## src/rtl/ecc_hamming_scrubber.sv

```systemverilog
// Background scrubber for a 12-bit Hamming-SEC codeword memory (8 data + 4 check bits).
// Uses idle memory-port cycles to read each word, write back single-bit corrections and flag uncorrectable words.
module ecc_hamming_scrubber #(
  parameter int ADDR_W   = 4,
  parameter int DEPTH    = 16,
  parameter int INTERVAL = 16
) (
  input  logic              clk_i,
  input  logic              rst_ni,
  input  logic              scrub_en_i,
  input  logic              host_req_i,
  input  logic              host_wr_i,
  input  logic [ADDR_W-1:0] host_addr_i,
  output logic              mem_rd_en_o,
  output logic              mem_wr_en_o,
  output logic [ADDR_W-1:0] mem_addr_o,
  output logic [11:0]       mem_wdata_o,
  input  logic [11:0]       mem_rdata_i,
  input  logic              clear_stats_i,
  output logic [7:0]        corrected_cnt_o,
  output logic              uncorr_flag_o,
  output logic [ADDR_W-1:0] uncorr_addr_o,
  output logic              pass_done_o
);

  localparam int TMR_W = (INTERVAL > 1) ? $clog2(INTERVAL) : 1;
  localparam logic [TMR_W-1:0]  TMR_LAST  = TMR_W'(INTERVAL - 1);
  localparam logic [ADDR_W-1:0] ADDR_LAST = ADDR_W'(DEPTH - 1);

  // Code bits covered by each syndrome bit (Hamming positions with bit k set).
  localparam logic [11:0] MASK0 = 12'h555;
  localparam logic [11:0] MASK1 = 12'h666;
  localparam logic [11:0] MASK2 = 12'h878;
  localparam logic [11:0] MASK3 = 12'hF80;

  typedef enum logic [1:0] {
    S_IDLE,
    S_RD,
    S_CAP,
    S_WB
  } state_e;

  state_e            state_q;
  logic [TMR_W-1:0]  timer_q;
  logic [ADDR_W-1:0] addr_q;
  logic [11:0]       corr_q;
  logic [7:0]        cnt_q;
  logic              flag_q;
  logic [ADDR_W-1:0] uaddr_q;
  logic              pass_q;

  logic [3:0]        syn_d;
  logic [11:0]       corr_d;
  logic              correctable_d;
  logic              uncorrectable_d;
  logic              collide_d;
  logic              last_d;
  logic [ADDR_W-1:0] addr_d;

  always_comb begin
    syn_d = {^(mem_rdata_i & MASK3), ^(mem_rdata_i & MASK2),
             ^(mem_rdata_i & MASK1), ^(mem_rdata_i & MASK0)};
    correctable_d   = (syn_d != 4'd0) && (syn_d <= 4'd12);
    uncorrectable_d = (syn_d > 4'd12);
    corr_d = mem_rdata_i;
    if (correctable_d) begin
      corr_d = mem_rdata_i ^ (12'd1 << (syn_d - 4'd1));
    end
    // A host write to the word being scrubbed makes our read stale.
    collide_d = host_req_i & host_wr_i & (host_addr_i == addr_q);
    last_d    = (addr_q == ADDR_LAST);
    addr_d    = last_d ? '0 : addr_q + ADDR_W'(1);
  end

  always_ff @(posedge clk_i or negedge rst_ni) begin
    if (!rst_ni) begin
      state_q <= S_IDLE;
      timer_q <= '0;
      addr_q  <= '0;
      corr_q  <= '0;
      cnt_q   <= '0;
      flag_q  <= 1'b0;
      uaddr_q <= '0;
      pass_q  <= 1'b0;
    end else begin
      pass_q <= 1'b0;
      case (state_q)
        S_IDLE: begin
          if (!scrub_en_i) begin
            timer_q <= '0;
          end else if (timer_q == TMR_LAST) begin
            timer_q <= '0;
            state_q <= S_RD;
          end else begin
            timer_q <= timer_q + TMR_W'(1);
          end
        end
        S_RD: begin
          if (!host_req_i) state_q <= S_CAP;
        end
        S_CAP: begin
          if (uncorrectable_d) begin
            flag_q  <= 1'b1;
            uaddr_q <= addr_q;
          end
          if (correctable_d && !collide_d) begin
            corr_q  <= corr_d;
            state_q <= S_WB;
          end else begin
            addr_q  <= addr_d;
            pass_q  <= last_d;
            state_q <= S_IDLE;
          end
        end
        S_WB: begin
          if (collide_d) begin
            addr_q  <= addr_d;
            pass_q  <= last_d;
            state_q <= S_IDLE;
          end else if (!host_req_i) begin
            if (cnt_q != 8'hFF) cnt_q <= cnt_q + 8'd1;
            addr_q  <= addr_d;
            pass_q  <= last_d;
            state_q <= S_IDLE;
          end
        end
        default: state_q <= S_IDLE;
      endcase
      if (clear_stats_i) begin
        cnt_q   <= '0;
        flag_q  <= 1'b0;
        uaddr_q <= '0;
      end
    end
  end

  // Strobes yield to the host within the same cycle.
  assign mem_rd_en_o     = (state_q == S_RD) & ~host_req_i;
  assign mem_wr_en_o     = (state_q == S_WB) & ~host_req_i;
  assign mem_addr_o      = addr_q;
  assign mem_wdata_o     = corr_q;
  assign corrected_cnt_o = cnt_q;
  assign uncorr_flag_o   = flag_q;
  assign uncorr_addr_o   = uaddr_q;
  assign pass_done_o     = pass_q;

endmodule

```

## config.mk

```make
export PLATFORM = ihp-sg13g2
export DESIGN_NAME = ecc_hamming_scrubber
export DESIGN_NICKNAME = d
export VERILOG_FILES = /design/src/rtl/ecc_hamming_scrubber.sv
export SDC_FILE = /design/constraint.sdc
export NUM_CORES = 1
export LEC_CHECK = 0
export BUFFER_PORTS_ARGS = -buffer_cell sg13g2_buf_2
export CAP_MARGIN = 10
export CORE_MARGIN = 20
export CORE_UTILIZATION = 59
export CTS_CLUSTER_DIAMETER = 30
export DETAILED_ROUTE_END_ITERATION = 8
export GPL_TIMING_DRIVEN = 0
export PLACE_DENSITY = 0.95
export SETUP_SLACK_MARGIN = 0.02
export SYNTH_ARGS = -nofsm -noshare
export SYNTH_HDL_FRONTEND = slang
export SYNTH_SLANG_ARGS = --single-unit
```

## constraint.sdc

```tcl
create_clock -name clk_i -period 4.8 [get_ports clk_i]
set_input_delay 0.48 -clock clk_i [delete_from_list [all_inputs] [get_ports clk_i]]
set_output_delay 0.48 -clock clk_i [all_outputs]
set_load 0.01 [all_outputs]
```

==> impl_metrics.xml, run 1 <==
<?xml version="1.0" encoding="UTF-8"?>
<metrics>
  <group name="worst_setup_path">
    <metric name="path_class" unit="">in -&gt; reg</metric>
    <metric name="slowest_stage" unit="">nor4_2</metric>
    <metric name="r2r_cells" unit="">7</metric>
    <metric name="worstPathBufferInverterCount" unit="">5</metric>
    <metric name="cell_class_contributing_the_biggest_share_of_worst_path_delay" unit="">XOR/XNOR gates</metric>
    <metric name="crit-reg2reg-capture" unit="">mem_wdata_o[1]</metric>
    <metric name="cp_data_required_time" unit="ns">4.89</metric>
    <metric name="ff2ff_setup_slack" unit="ns">3.16</metric>
    <metric name="path_cells" unit="">buf_2 &gt; xor2_1 &gt; xnor2_1 &gt; xnor2_1 &gt; a221oi_1 &gt; buf_4 &gt; buf_1 &gt; nor4_2 &gt; buf_8 &gt; buf_1 &gt; a21oi_1</metric>
    <metric name="origin_of_the_critical_flop_to_flop_path" unit="">mem_addr_o[0]</metric>
    <metric name="startpoint_type" unit="">input port</metric>
    <metric name="setup.worst_path.end_class" unit="">flop</metric>
    <metric name="critical_path_peak_fanout" unit="">8</metric>
    <metric name="worstPathArrival" unit="ns">2.59</metric>
    <metric name="crit_path_max_incr_delay" unit="ns">0.40</metric>
  </group>
  <group name="grt">
    <metric name="grt.total_usage" unit="%">7.772</metric>
    <metric name="grt_overflow_total" unit="">0</metric>
    <metric name="grt_pass1_wl" unit="microns">12300</metric>
    <metric name="number_of_global_route_vias_before_repair" unit="">1925</metric>
    <metric name="initial_antenna_violation_count" unit="">0</metric>
    <metric name="grt_start_max_net_pins" unit="">9</metric>
  </group>
  <group name="synth">
    <metric name="mappedNetlistNets" unit="">259</metric>
    <metric name="seq_area_frac_synth" unit="%">45.64</metric>
    <metric name="register_bit_count_reported_by_yosys" unit="">36</metric>
    <metric name="yosys_warnings" unit="">1</metric>
    <metric name="synth.avg_cell_area" unit="sq um">16.31</metric>
    <metric name="synth_cells" unit="">237</metric>
    <metric name="mappedNetlistArea" unit="sq um">3865</metric>
    <metric name="netlist-cell-type-count" unit="">30</metric>
  </group>
  <group name="sta">
    <metric name="rsz0062_at_grt" unit="">false</metric>
    <metric name="skew" unit="ns">0.007052</metric>
    <metric name="setup_viol" unit="">0</metric>
    <metric name="hold_viol_final" unit="">0</metric>
    <metric name="timing.setup.tns" unit="ns">0</metric>
    <metric name="min_period" unit="ns">2.497</metric>
    <metric name="final.period_utilization" unit="%">52.02</metric>
    <metric name="fmax" unit="MHz">400.5</metric>
    <metric name="slew_headroom" unit="%">83.41</metric>
    <metric name="drv_fanout" unit="">0</metric>
    <metric name="hold_slack" unit="ns">0.2961</metric>
    <metric name="drv_slew" unit="">0</metric>
    <metric name="pin_slew_with_the_least_headroom_to_its_limit" unit="ns">0.4160</metric>
  </group>
  <group name="layout">
    <metric name="nets" unit="">334</metric>
    <metric name="post-route-cell-area" unit="sq um">4578</metric>
    <metric name="final_core_utilization" unit="%">75.09</metric>
    <metric name="flow.area_growth_from_synthesis" unit="%">18.45</metric>
    <metric name="layout-drive-gt1-share" unit="%">22.93</metric>
    <metric name="num_antenna_cells" unit="">0</metric>
  </group>
  <group name="drt">
    <metric name="viasPerCell" unit="">6.172</metric>
    <metric name="drc" unit="">0</metric>
    <metric name="drt.antenna.violating_nets" unit="">0</metric>
    <metric name="route.vias.total" unit="">1938</metric>
    <metric name="detailedRoute.firstIterationViolations" unit="">129</metric>
    <metric name="drt-total-wl" unit="microns">7825</metric>
    <metric name="avgRoutedWirePerCell" unit="microns">24.92</metric>
    <metric name="dr.pass1.iters" unit="">4</metric>
  </group>
  <group name="clock_network">
    <metric name="tritoncts_sinks" unit="">36</metric>
    <metric name="hold_fix_buffers_cts" unit="">0</metric>
    <metric name="htree_levels" unit="">3</metric>
    <metric name="ctsLongestPathBuffers" unit="">2</metric>
    <metric name="clk_latency" unit="ns">0.22</metric>
    <metric name="post-cts-setup-buffers" unit="">0</metric>
    <metric name="tritoncts" unit="">built</metric>
    <metric name="ctsResizeCount" unit="">0</metric>
    <metric name="numCtsBuffers" unit="">9</metric>
    <metric name="post_cts_clock_slew_at_the_launch_and_capture_registers_of_the_worst_setup_and_hold_paths" unit="ns">0.05</metric>
    <metric name="clk_root_buffer_cell" unit="">buf_4</metric>
  </group>
  <group name="placed_design">
    <metric name="place.port_buffers" unit="">53</metric>
    <metric name="placed_cell_area" unit="sq um">4425</metric>
    <metric name="detailedPlacementHpwl" unit="microns">6252</metric>
    <metric name="finalWeightedCongestion" unit="">0.4917</metric>
  </group>
  <group name="min_path">
    <metric name="hold_path_end" unit="">uncorr_addr_o[1]</metric>
    <metric name="min_from" unit="">uncorr_addr_o[1]</metric>
    <metric name="hold_path_depth" unit="">2</metric>
    <metric name="path_type_of_the_worst_min_delay_path" unit="">reg -&gt; reg</metric>
  </group>
  <group name="die">
    <metric name="coreArea" unit="sq um">6096</metric>
    <metric name="floorplan.initialDensity" unit="%">63.39</metric>
    <metric name="number_of_top_level_pins" unit="">54</metric>
    <metric name="placement_rows" unit="">20</metric>
    <metric name="dieArea" unit="sq um">14630</metric>
    <metric name="well_tap_count" unit="">0</metric>
    <metric name="die_w" unit="microns">120.9</metric>
    <metric name="floorplan.die.height" unit="microns">120.9</metric>
  </group>
  <group name="pwr">
    <metric name="totalPowerFinal" unit="mW">1.065</metric>
    <metric name="power-per-cell-area" unit="nW/um^2">232.5</metric>
    <metric name="vdd_drop_max" unit="mV">2.644</metric>
    <metric name="power_leakage" unit="nW">126.6</metric>
  </group>
  <group name="outcome">
    <metric name="outcome" unit="">finished, final reports clean</metric>
  </group>
  <group name="flow_run">
    <metric name="drv_cap" unit="">0</metric>
  </group>
</metrics>
[layer usage]
layer / vias up / track usage, % / part of all wire, % / routed length (microns)
Metal5: - / 0 / 0.17 / 13
Metal4: 4 / 0 / 2.2 / 174
Metal3: 55 / 11.56 / 43 / 3349
Metal2: 886 / 20.67 / 55 / 4287
Metal1: 993 / - / - / -
[worst reg2reg max path, stage delays in order (launching register included)]
cell and delay [ns]:
dfrbpq_1 0.26, xor2_1 0.15, nor3_1 0.08, and2_1 0.11, nor4_2 0.38, buf_8 0.17, buf_1 0.21, a21oi_1 0.13
[logic make-up (layout without fill, tap and decap cells)]
family | Yosys count | count (layout) | share of synthesized area, %
AOI/OAI and AO/OA | 43 | 43 | 11.55
buffers and inverters | 19 | 96 | 3.474
and+or+nand+nor | 92 | 92 | 21.32
muxes | 4 | 4 | 1.878
DFF | 36 | 36 | 45.64
xor gates and xnor gates | 43 | 43 | 16.15
[through the flow]
stage	worst slack, ns	std cells
floorplan	2.909	237
global placement	2.583	290
detailed placement	2.092	301
CTS	2.348	314
global route	2.128	314
finish	2.303	314
[worst max path at each step]
| stage | start | to | cells after the start |
|---|---|---|---|
| global route | mem_rdata_i[6] | mem_wdata_o[1] | 11 |
| CTS | mem_rdata_i[6] | mem_wdata_o[1] | 11 |
| finish | mem_rdata_i[6] | mem_wdata_o[1] | 11 |
| global placement | mem_rdata_i[6] | mem_wdata_o[4] | 9 |
| floorplan | mem_rdata_i[4] | mem_wdata_o[4] | 9 |
| detailed placement | mem_rdata_i[6] | mem_wdata_o[1] | 11 |
[Yosys cell counts]
| cell type | instances | area (sq um) |
|---|---|---|
| dfrbpq_1 | 36 | 1764 |
| xnor2_1 | 24 | 348.4 |
| nand2_1 | 23 | 166.9 |
| a21oi_1 | 21 | 190.5 |
| xor2_1 | 19 | 275.8 |
| nor2_1 | 18 | 130.6 |
| inv_1 | 15 | 81.65 |
| nand3_1 | 15 | 136.1 |
| nor3_1 | 10 | 90.72 |
| o21ai_1 | 8 | 72.58 |
| a221oi_1 | 4 | 58.06 |
| a22oi_1 | 4 | 43.39 |
| and2_1 | 4 | 36.29 |
| mux2_1 | 4 | 72.58 |
| nand2b_1 | 4 | 36.29 |
| a21o_1 | 3 | 38.10 |
| a21oi_2 | 3 | 43.55 |
| nand4_1 | 3 | 32.66 |
| nor2_2 | 3 | 32.66 |
| and3_1 | 2 | 25.40 |
| and4_1 | 2 | 29.03 |
| buf_1 | 2 | 14.52 |
| nor2b_1 | 2 | 18.14 |
| nor4_2 | 2 | 43.55 |
| buf_4 | 1 | 14.52 |
| buf_8 | 1 | 23.59 |
| nand3b_1 | 1 | 12.70 |
| nor4_1 | 1 | 10.89 |
| or2_1 | 1 | 9.072 |
| or3_1 | 1 | 12.70 |
[power by group]
group | internal (mW) | switching [mW] | total (mW)
registers | 0.528 | 0.0472 | 0.575
clock network | 0.0711 | 0.0707 | 0.142
logic | 0.153 | 0.194 | 0.347
[final cells by class]
class	count	area (sq um)
inverters	15	81.65
plain buffers	4	52.62
fillers	259	1519
clock inverters	4	21.77
multi-input cells	182	1967
flip-flops and latches	36	1764
clock buffers	9	130.6
repair buffers	64	560.7
[cells in the final DEF, fill, tap and decap left out]
| cell type | instances |
|---|---|
| or3_1 | 1 |
| a22oi_1 | 4 |
| a21o_1 | 3 |
| buf_1 | 13 |
| nor2b_1 | 2 |
| nor2_2 | 3 |
| buf_2 | 53 |
| mux2_1 | 4 |
| inv_1 | 19 |
| buf_4 | 10 |
| buf_8 | 1 |
| and3_1 | 2 |
| and2_1 | 4 |
| a21oi_2 | 3 |
| nand4_1 | 3 |
| xor2_1 | 19 |
| nand2b_1 | 4 |
| a221oi_1 | 4 |
| nor2_1 | 18 |
| o21ai_1 | 8 |
| or2_1 | 1 |
| nor4_1 | 1 |
| nand3_1 | 15 |
| xnor2_1 | 24 |
| a21oi_1 | 21 |
| nand2_1 | 23 |
| nand3b_1 | 1 |
| and4_1 | 2 |
| dfrbpq_1 | 36 |
| nor3_1 | 10 |
| nor4_2 | 2 |
[flip-flops by register name, indices dropped and copies added (netlist names)]
register         cells
corrected_cnt_o      8
uncorr_flag_o        1
mem_addr_o           4
mem_wdata_o         12
state_q              2
timer_q              4
uncorr_addr_o        4
pass_done_o          1
(Power assumes the default switching activity.)
==> inputs of run 2 (changes only) <==
--- a/config.mk
+++ b/config.mk
@@ -8,11 +8,11 @@
 export BUFFER_PORTS_ARGS = -buffer_cell sg13g2_buf_2
 export CAP_MARGIN = 10
 export CORE_MARGIN = 20
-export CORE_UTILIZATION = 59
+export CORE_UTILIZATION = 55
 export CTS_CLUSTER_DIAMETER = 30
 export DETAILED_ROUTE_END_ITERATION = 8
 export GPL_TIMING_DRIVEN = 0
-export PLACE_DENSITY = 0.95
+export PLACE_DENSITY = 0.92
 export SETUP_SLACK_MARGIN = 0.02
 export SYNTH_ARGS = -nofsm -noshare
 export SYNTH_HDL_FRONTEND = slang
==> constraint.sdc (replaced) <==
create_clock -name clk_i -period 2.6 [get_ports clk_i]
set_input_delay 0.26 -clock clk_i [delete_from_list [all_inputs] [get_ports clk_i]]
set_output_delay 0.26 -clock clk_i [all_outputs]
set_load 0.01 [all_outputs]
==> run 2 against run 1 <==
Against the previous run: sequential power grew 84%; combinational power grew 84%; critical path depth grew 1.
==> impl_metrics.xml, run 2 (synthesis gave the netlist of run 1 again) <==
<?xml version="1.0" encoding="UTF-8"?>
<metrics>
  <group name="clock_network">
    <metric name="clk_root_buffer_cell" unit="">buf_4</metric>
    <metric name="ctsLongestPathBuffers" unit="">2</metric>
    <metric name="numCtsBuffers" unit="">9</metric>
    <metric name="hold_fix_buffers_cts" unit="">0</metric>
    <metric name="htree_levels" unit="">3</metric>
    <metric name="tritoncts_sinks" unit="">36</metric>
    <metric name="ctsResizeCount" unit="">0</metric>
    <metric name="tritoncts" unit="">built</metric>
    <metric name="clk_latency" unit="ns">0.22</metric>
    <metric name="post-cts-setup-buffers" unit="">0</metric>
    <metric name="post_cts_clock_slew_at_the_launch_and_capture_registers_of_the_worst_setup_and_hold_paths" unit="ns">0.04</metric>
  </group>
  <group name="worst_setup_path">
    <metric name="worstPathArrival" unit="ns">2.34</metric>
    <metric name="critical_path_peak_fanout" unit="">8</metric>
    <metric name="crit_cells" unit="">12</metric>
    <metric name="cp_data_required_time" unit="ns">2.70</metric>
    <metric name="cell_class_contributing_the_biggest_share_of_worst_path_delay" unit="">buffers and inverters</metric>
    <metric name="setup.worst_path.end_class" unit="">flop</metric>
    <metric name="crit_path_max_incr_delay" unit="ns">0.42</metric>
    <metric name="ff2ff_setup_slack" unit="ns">0.96</metric>
    <metric name="path_class" unit="">in -&gt; reg</metric>
    <metric name="worstPathBufferInverterCount" unit="">5</metric>
    <metric name="path_cells" unit="">buf_2 &gt; xor2_1 &gt; xnor2_1 &gt; xnor2_1 &gt; a221oi_1 &gt; buf_4 &gt; buf_1 &gt; nor4_2 &gt; buf_8 &gt; buf_1 &gt; nor2_2 &gt; a21oi_2</metric>
    <metric name="startpoint_type" unit="">input port</metric>
    <metric name="r2r_cells" unit="">8</metric>
    <metric name="slowest_stage" unit="">nor4_2</metric>
  </group>
  <group name="drt">
    <metric name="route.vias.total" unit="">1963</metric>
    <metric name="viasPerCell" unit="">6.232</metric>
    <metric name="drt-metal2-wl" unit="microns">4285</metric>
    <metric name="avgRoutedWirePerCell" unit="microns">24.93</metric>
    <metric name="detailedRoute.firstIterationViolations" unit="">107</metric>
    <metric name="drt-total-wl" unit="microns">7853</metric>
    <metric name="drt.antenna.violating_nets" unit="">0</metric>
    <metric name="dr_wl_metal4" unit="microns">265</metric>
    <metric name="metal3WireLength" unit="microns">3302</metric>
    <metric name="dr.pass1.iters" unit="">4</metric>
    <metric name="drc" unit="">0</metric>
  </group>
  <group name="die">
    <metric name="placement_rows" unit="">21</metric>
    <metric name="die_w" unit="microns">123.8</metric>
    <metric name="floorplan.die.height" unit="microns">123.8</metric>
    <metric name="coreArea" unit="sq um">6630</metric>
    <metric name="floorplan.initialDensity" unit="%">58.29</metric>
    <metric name="number_of_top_level_pins" unit="">54</metric>
    <metric name="well_tap_count" unit="">0</metric>
    <metric name="dieArea" unit="sq um">15330</metric>
  </group>
  <group name="sta">
    <metric name="pin_slew_with_the_least_headroom_to_its_limit" unit="ns">0.4345</metric>
    <metric name="rsz0062_at_grt" unit="">false</metric>
    <metric name="final.period_utilization" unit="%">86.08</metric>
    <metric name="drv_fanout" unit="">0</metric>
    <metric name="min_period" unit="ns">2.238</metric>
    <metric name="skew" unit="ns">0.003731</metric>
    <metric name="drv_slew" unit="">0</metric>
    <metric name="fmax" unit="MHz">446.8</metric>
    <metric name="setup_viol" unit="">0</metric>
    <metric name="timing.setup.tns" unit="ns">0</metric>
    <metric name="hold_viol_final" unit="">0</metric>
    <metric name="slew_headroom" unit="%">82.67</metric>
  </group>
  <group name="grt">
    <metric name="grt_start_max_net_pins" unit="">9</metric>
    <metric name="initial_antenna_violation_count" unit="">0</metric>
    <metric name="grt.total_usage" unit="%">7.240</metric>
    <metric name="grt_overflow_total" unit="">0</metric>
    <metric name="grt_pass1_wl" unit="microns">12530</metric>
    <metric name="number_of_global_route_vias_before_repair" unit="">2012</metric>
  </group>
  <group name="layout">
    <metric name="flow.area_growth_from_synthesis" unit="%">18.64</metric>
    <metric name="final_core_utilization" unit="%">69.16</metric>
    <metric name="largest_reg_flops" unit="">12</metric>
    <metric name="most_frequent_cells_in_the_layout" unit="">buf_2 (53), dfrbpq_1 (36), xnor2_1 (24)</metric>
    <metric name="layout_filler_cell_count" unit="">317</metric>
    <metric name="multi_input_area" unit="sq um">1967</metric>
    <metric name="layout.cells.most_common" unit="">buf_2</metric>
    <metric name="nets" unit="">335</metric>
    <metric name="num_antenna_cells" unit="">0</metric>
    <metric name="register_area" unit="sq um">1764</metric>
    <metric name="layout-drive-gt1-share" unit="%">22.86</metric>
  </group>
  <group name="placed_design">
    <metric name="finalWeightedCongestion" unit="">0.5360</metric>
    <metric name="detailedPlacementHpwl" unit="microns">6308</metric>
    <metric name="place.port_buffers" unit="">53</metric>
  </group>
  <group name="outcome">
    <metric name="outcome" unit="">finished, final reports clean</metric>
  </group>
  <group name="min_path">
    <metric name="hold_path_depth" unit="">2</metric>
    <metric name="path_type_of_the_worst_min_delay_path" unit="">in -&gt; reg</metric>
  </group>
  <group name="pwr">
    <metric name="power-per-cell-area" unit="nW/um^2">427.4</metric>
    <metric name="vdd_drop_max" unit="mV">7.268</metric>
    <metric name="power_leakage" unit="nW">153.6</metric>
  </group>
  <group name="flow_run">
    <metric name="drv_cap" unit="">0</metric>
  </group>
</metrics>
==> run 2: cell type report <==
| type | instances | share of cell area, % |
|---|---|---|
| clock buffers | 9 | 2.849 |
| plain buffers | 4 | 1.148 |
| inverters | 15 | 1.781 |
| multi-input cells | 182 | 42.90 |
| repair buffers | 65 | 12.39 |
| flip-flops and latches | 36 | 38.46 |
| clock inverters | 4 | 0.4749 |
==> run 2: worst paths after layout <==
path / start / endpoint
worst max-delay path: mem_rdata_i[6] / mem_wdata_o[6]
worst min-delay path: clear_stats_i / uncorr_addr_o[2]
worst max register to register: mem_addr_o[1] / mem_wdata_o[6]
worst min register to register: uncorr_addr_o[2] / uncorr_addr_o[2]
max in group asynchronous: rst_ni / mem_wdata_o[2]
min in group asynchronous: rst_ni / pass_done_o
==> run 2: layer usage <==
metal | vias to the layer above | share of wire [%] | global-route usage (%)
Metal4 | 0 | 3.4 | 0
Metal5 | - | 0 | 0
Metal2 | 910 | 55 | 19.70
Metal1 | 991 | - | -
Metal3 | 62 | 42 | 10.46
==> run 2: report_power, final <==
part,internal (mW),switching (mW)
combinational,0.282,0.356
clock,0.131,0.130
sequential,0.975,0.0854
total,1.39,0.571
==> run 2: per-stage QoR <==
stage	area, sq um	setup WS (ns)	hold slack [ns]	std cells	total power, mW
final	4585	0.3619	0.1781	315	1.960
after detailed placement	4433	0.1456	0.2875	302	1.704
after global routing	4585	0.1787	0.1616	315	2.068
after global placement	4345	0.6065	0.2809	290	1.653
after floorplan	3865	0.9293	0.2951	237	1.460
after CTS	4585	0.3781	0.1681	315	1.964
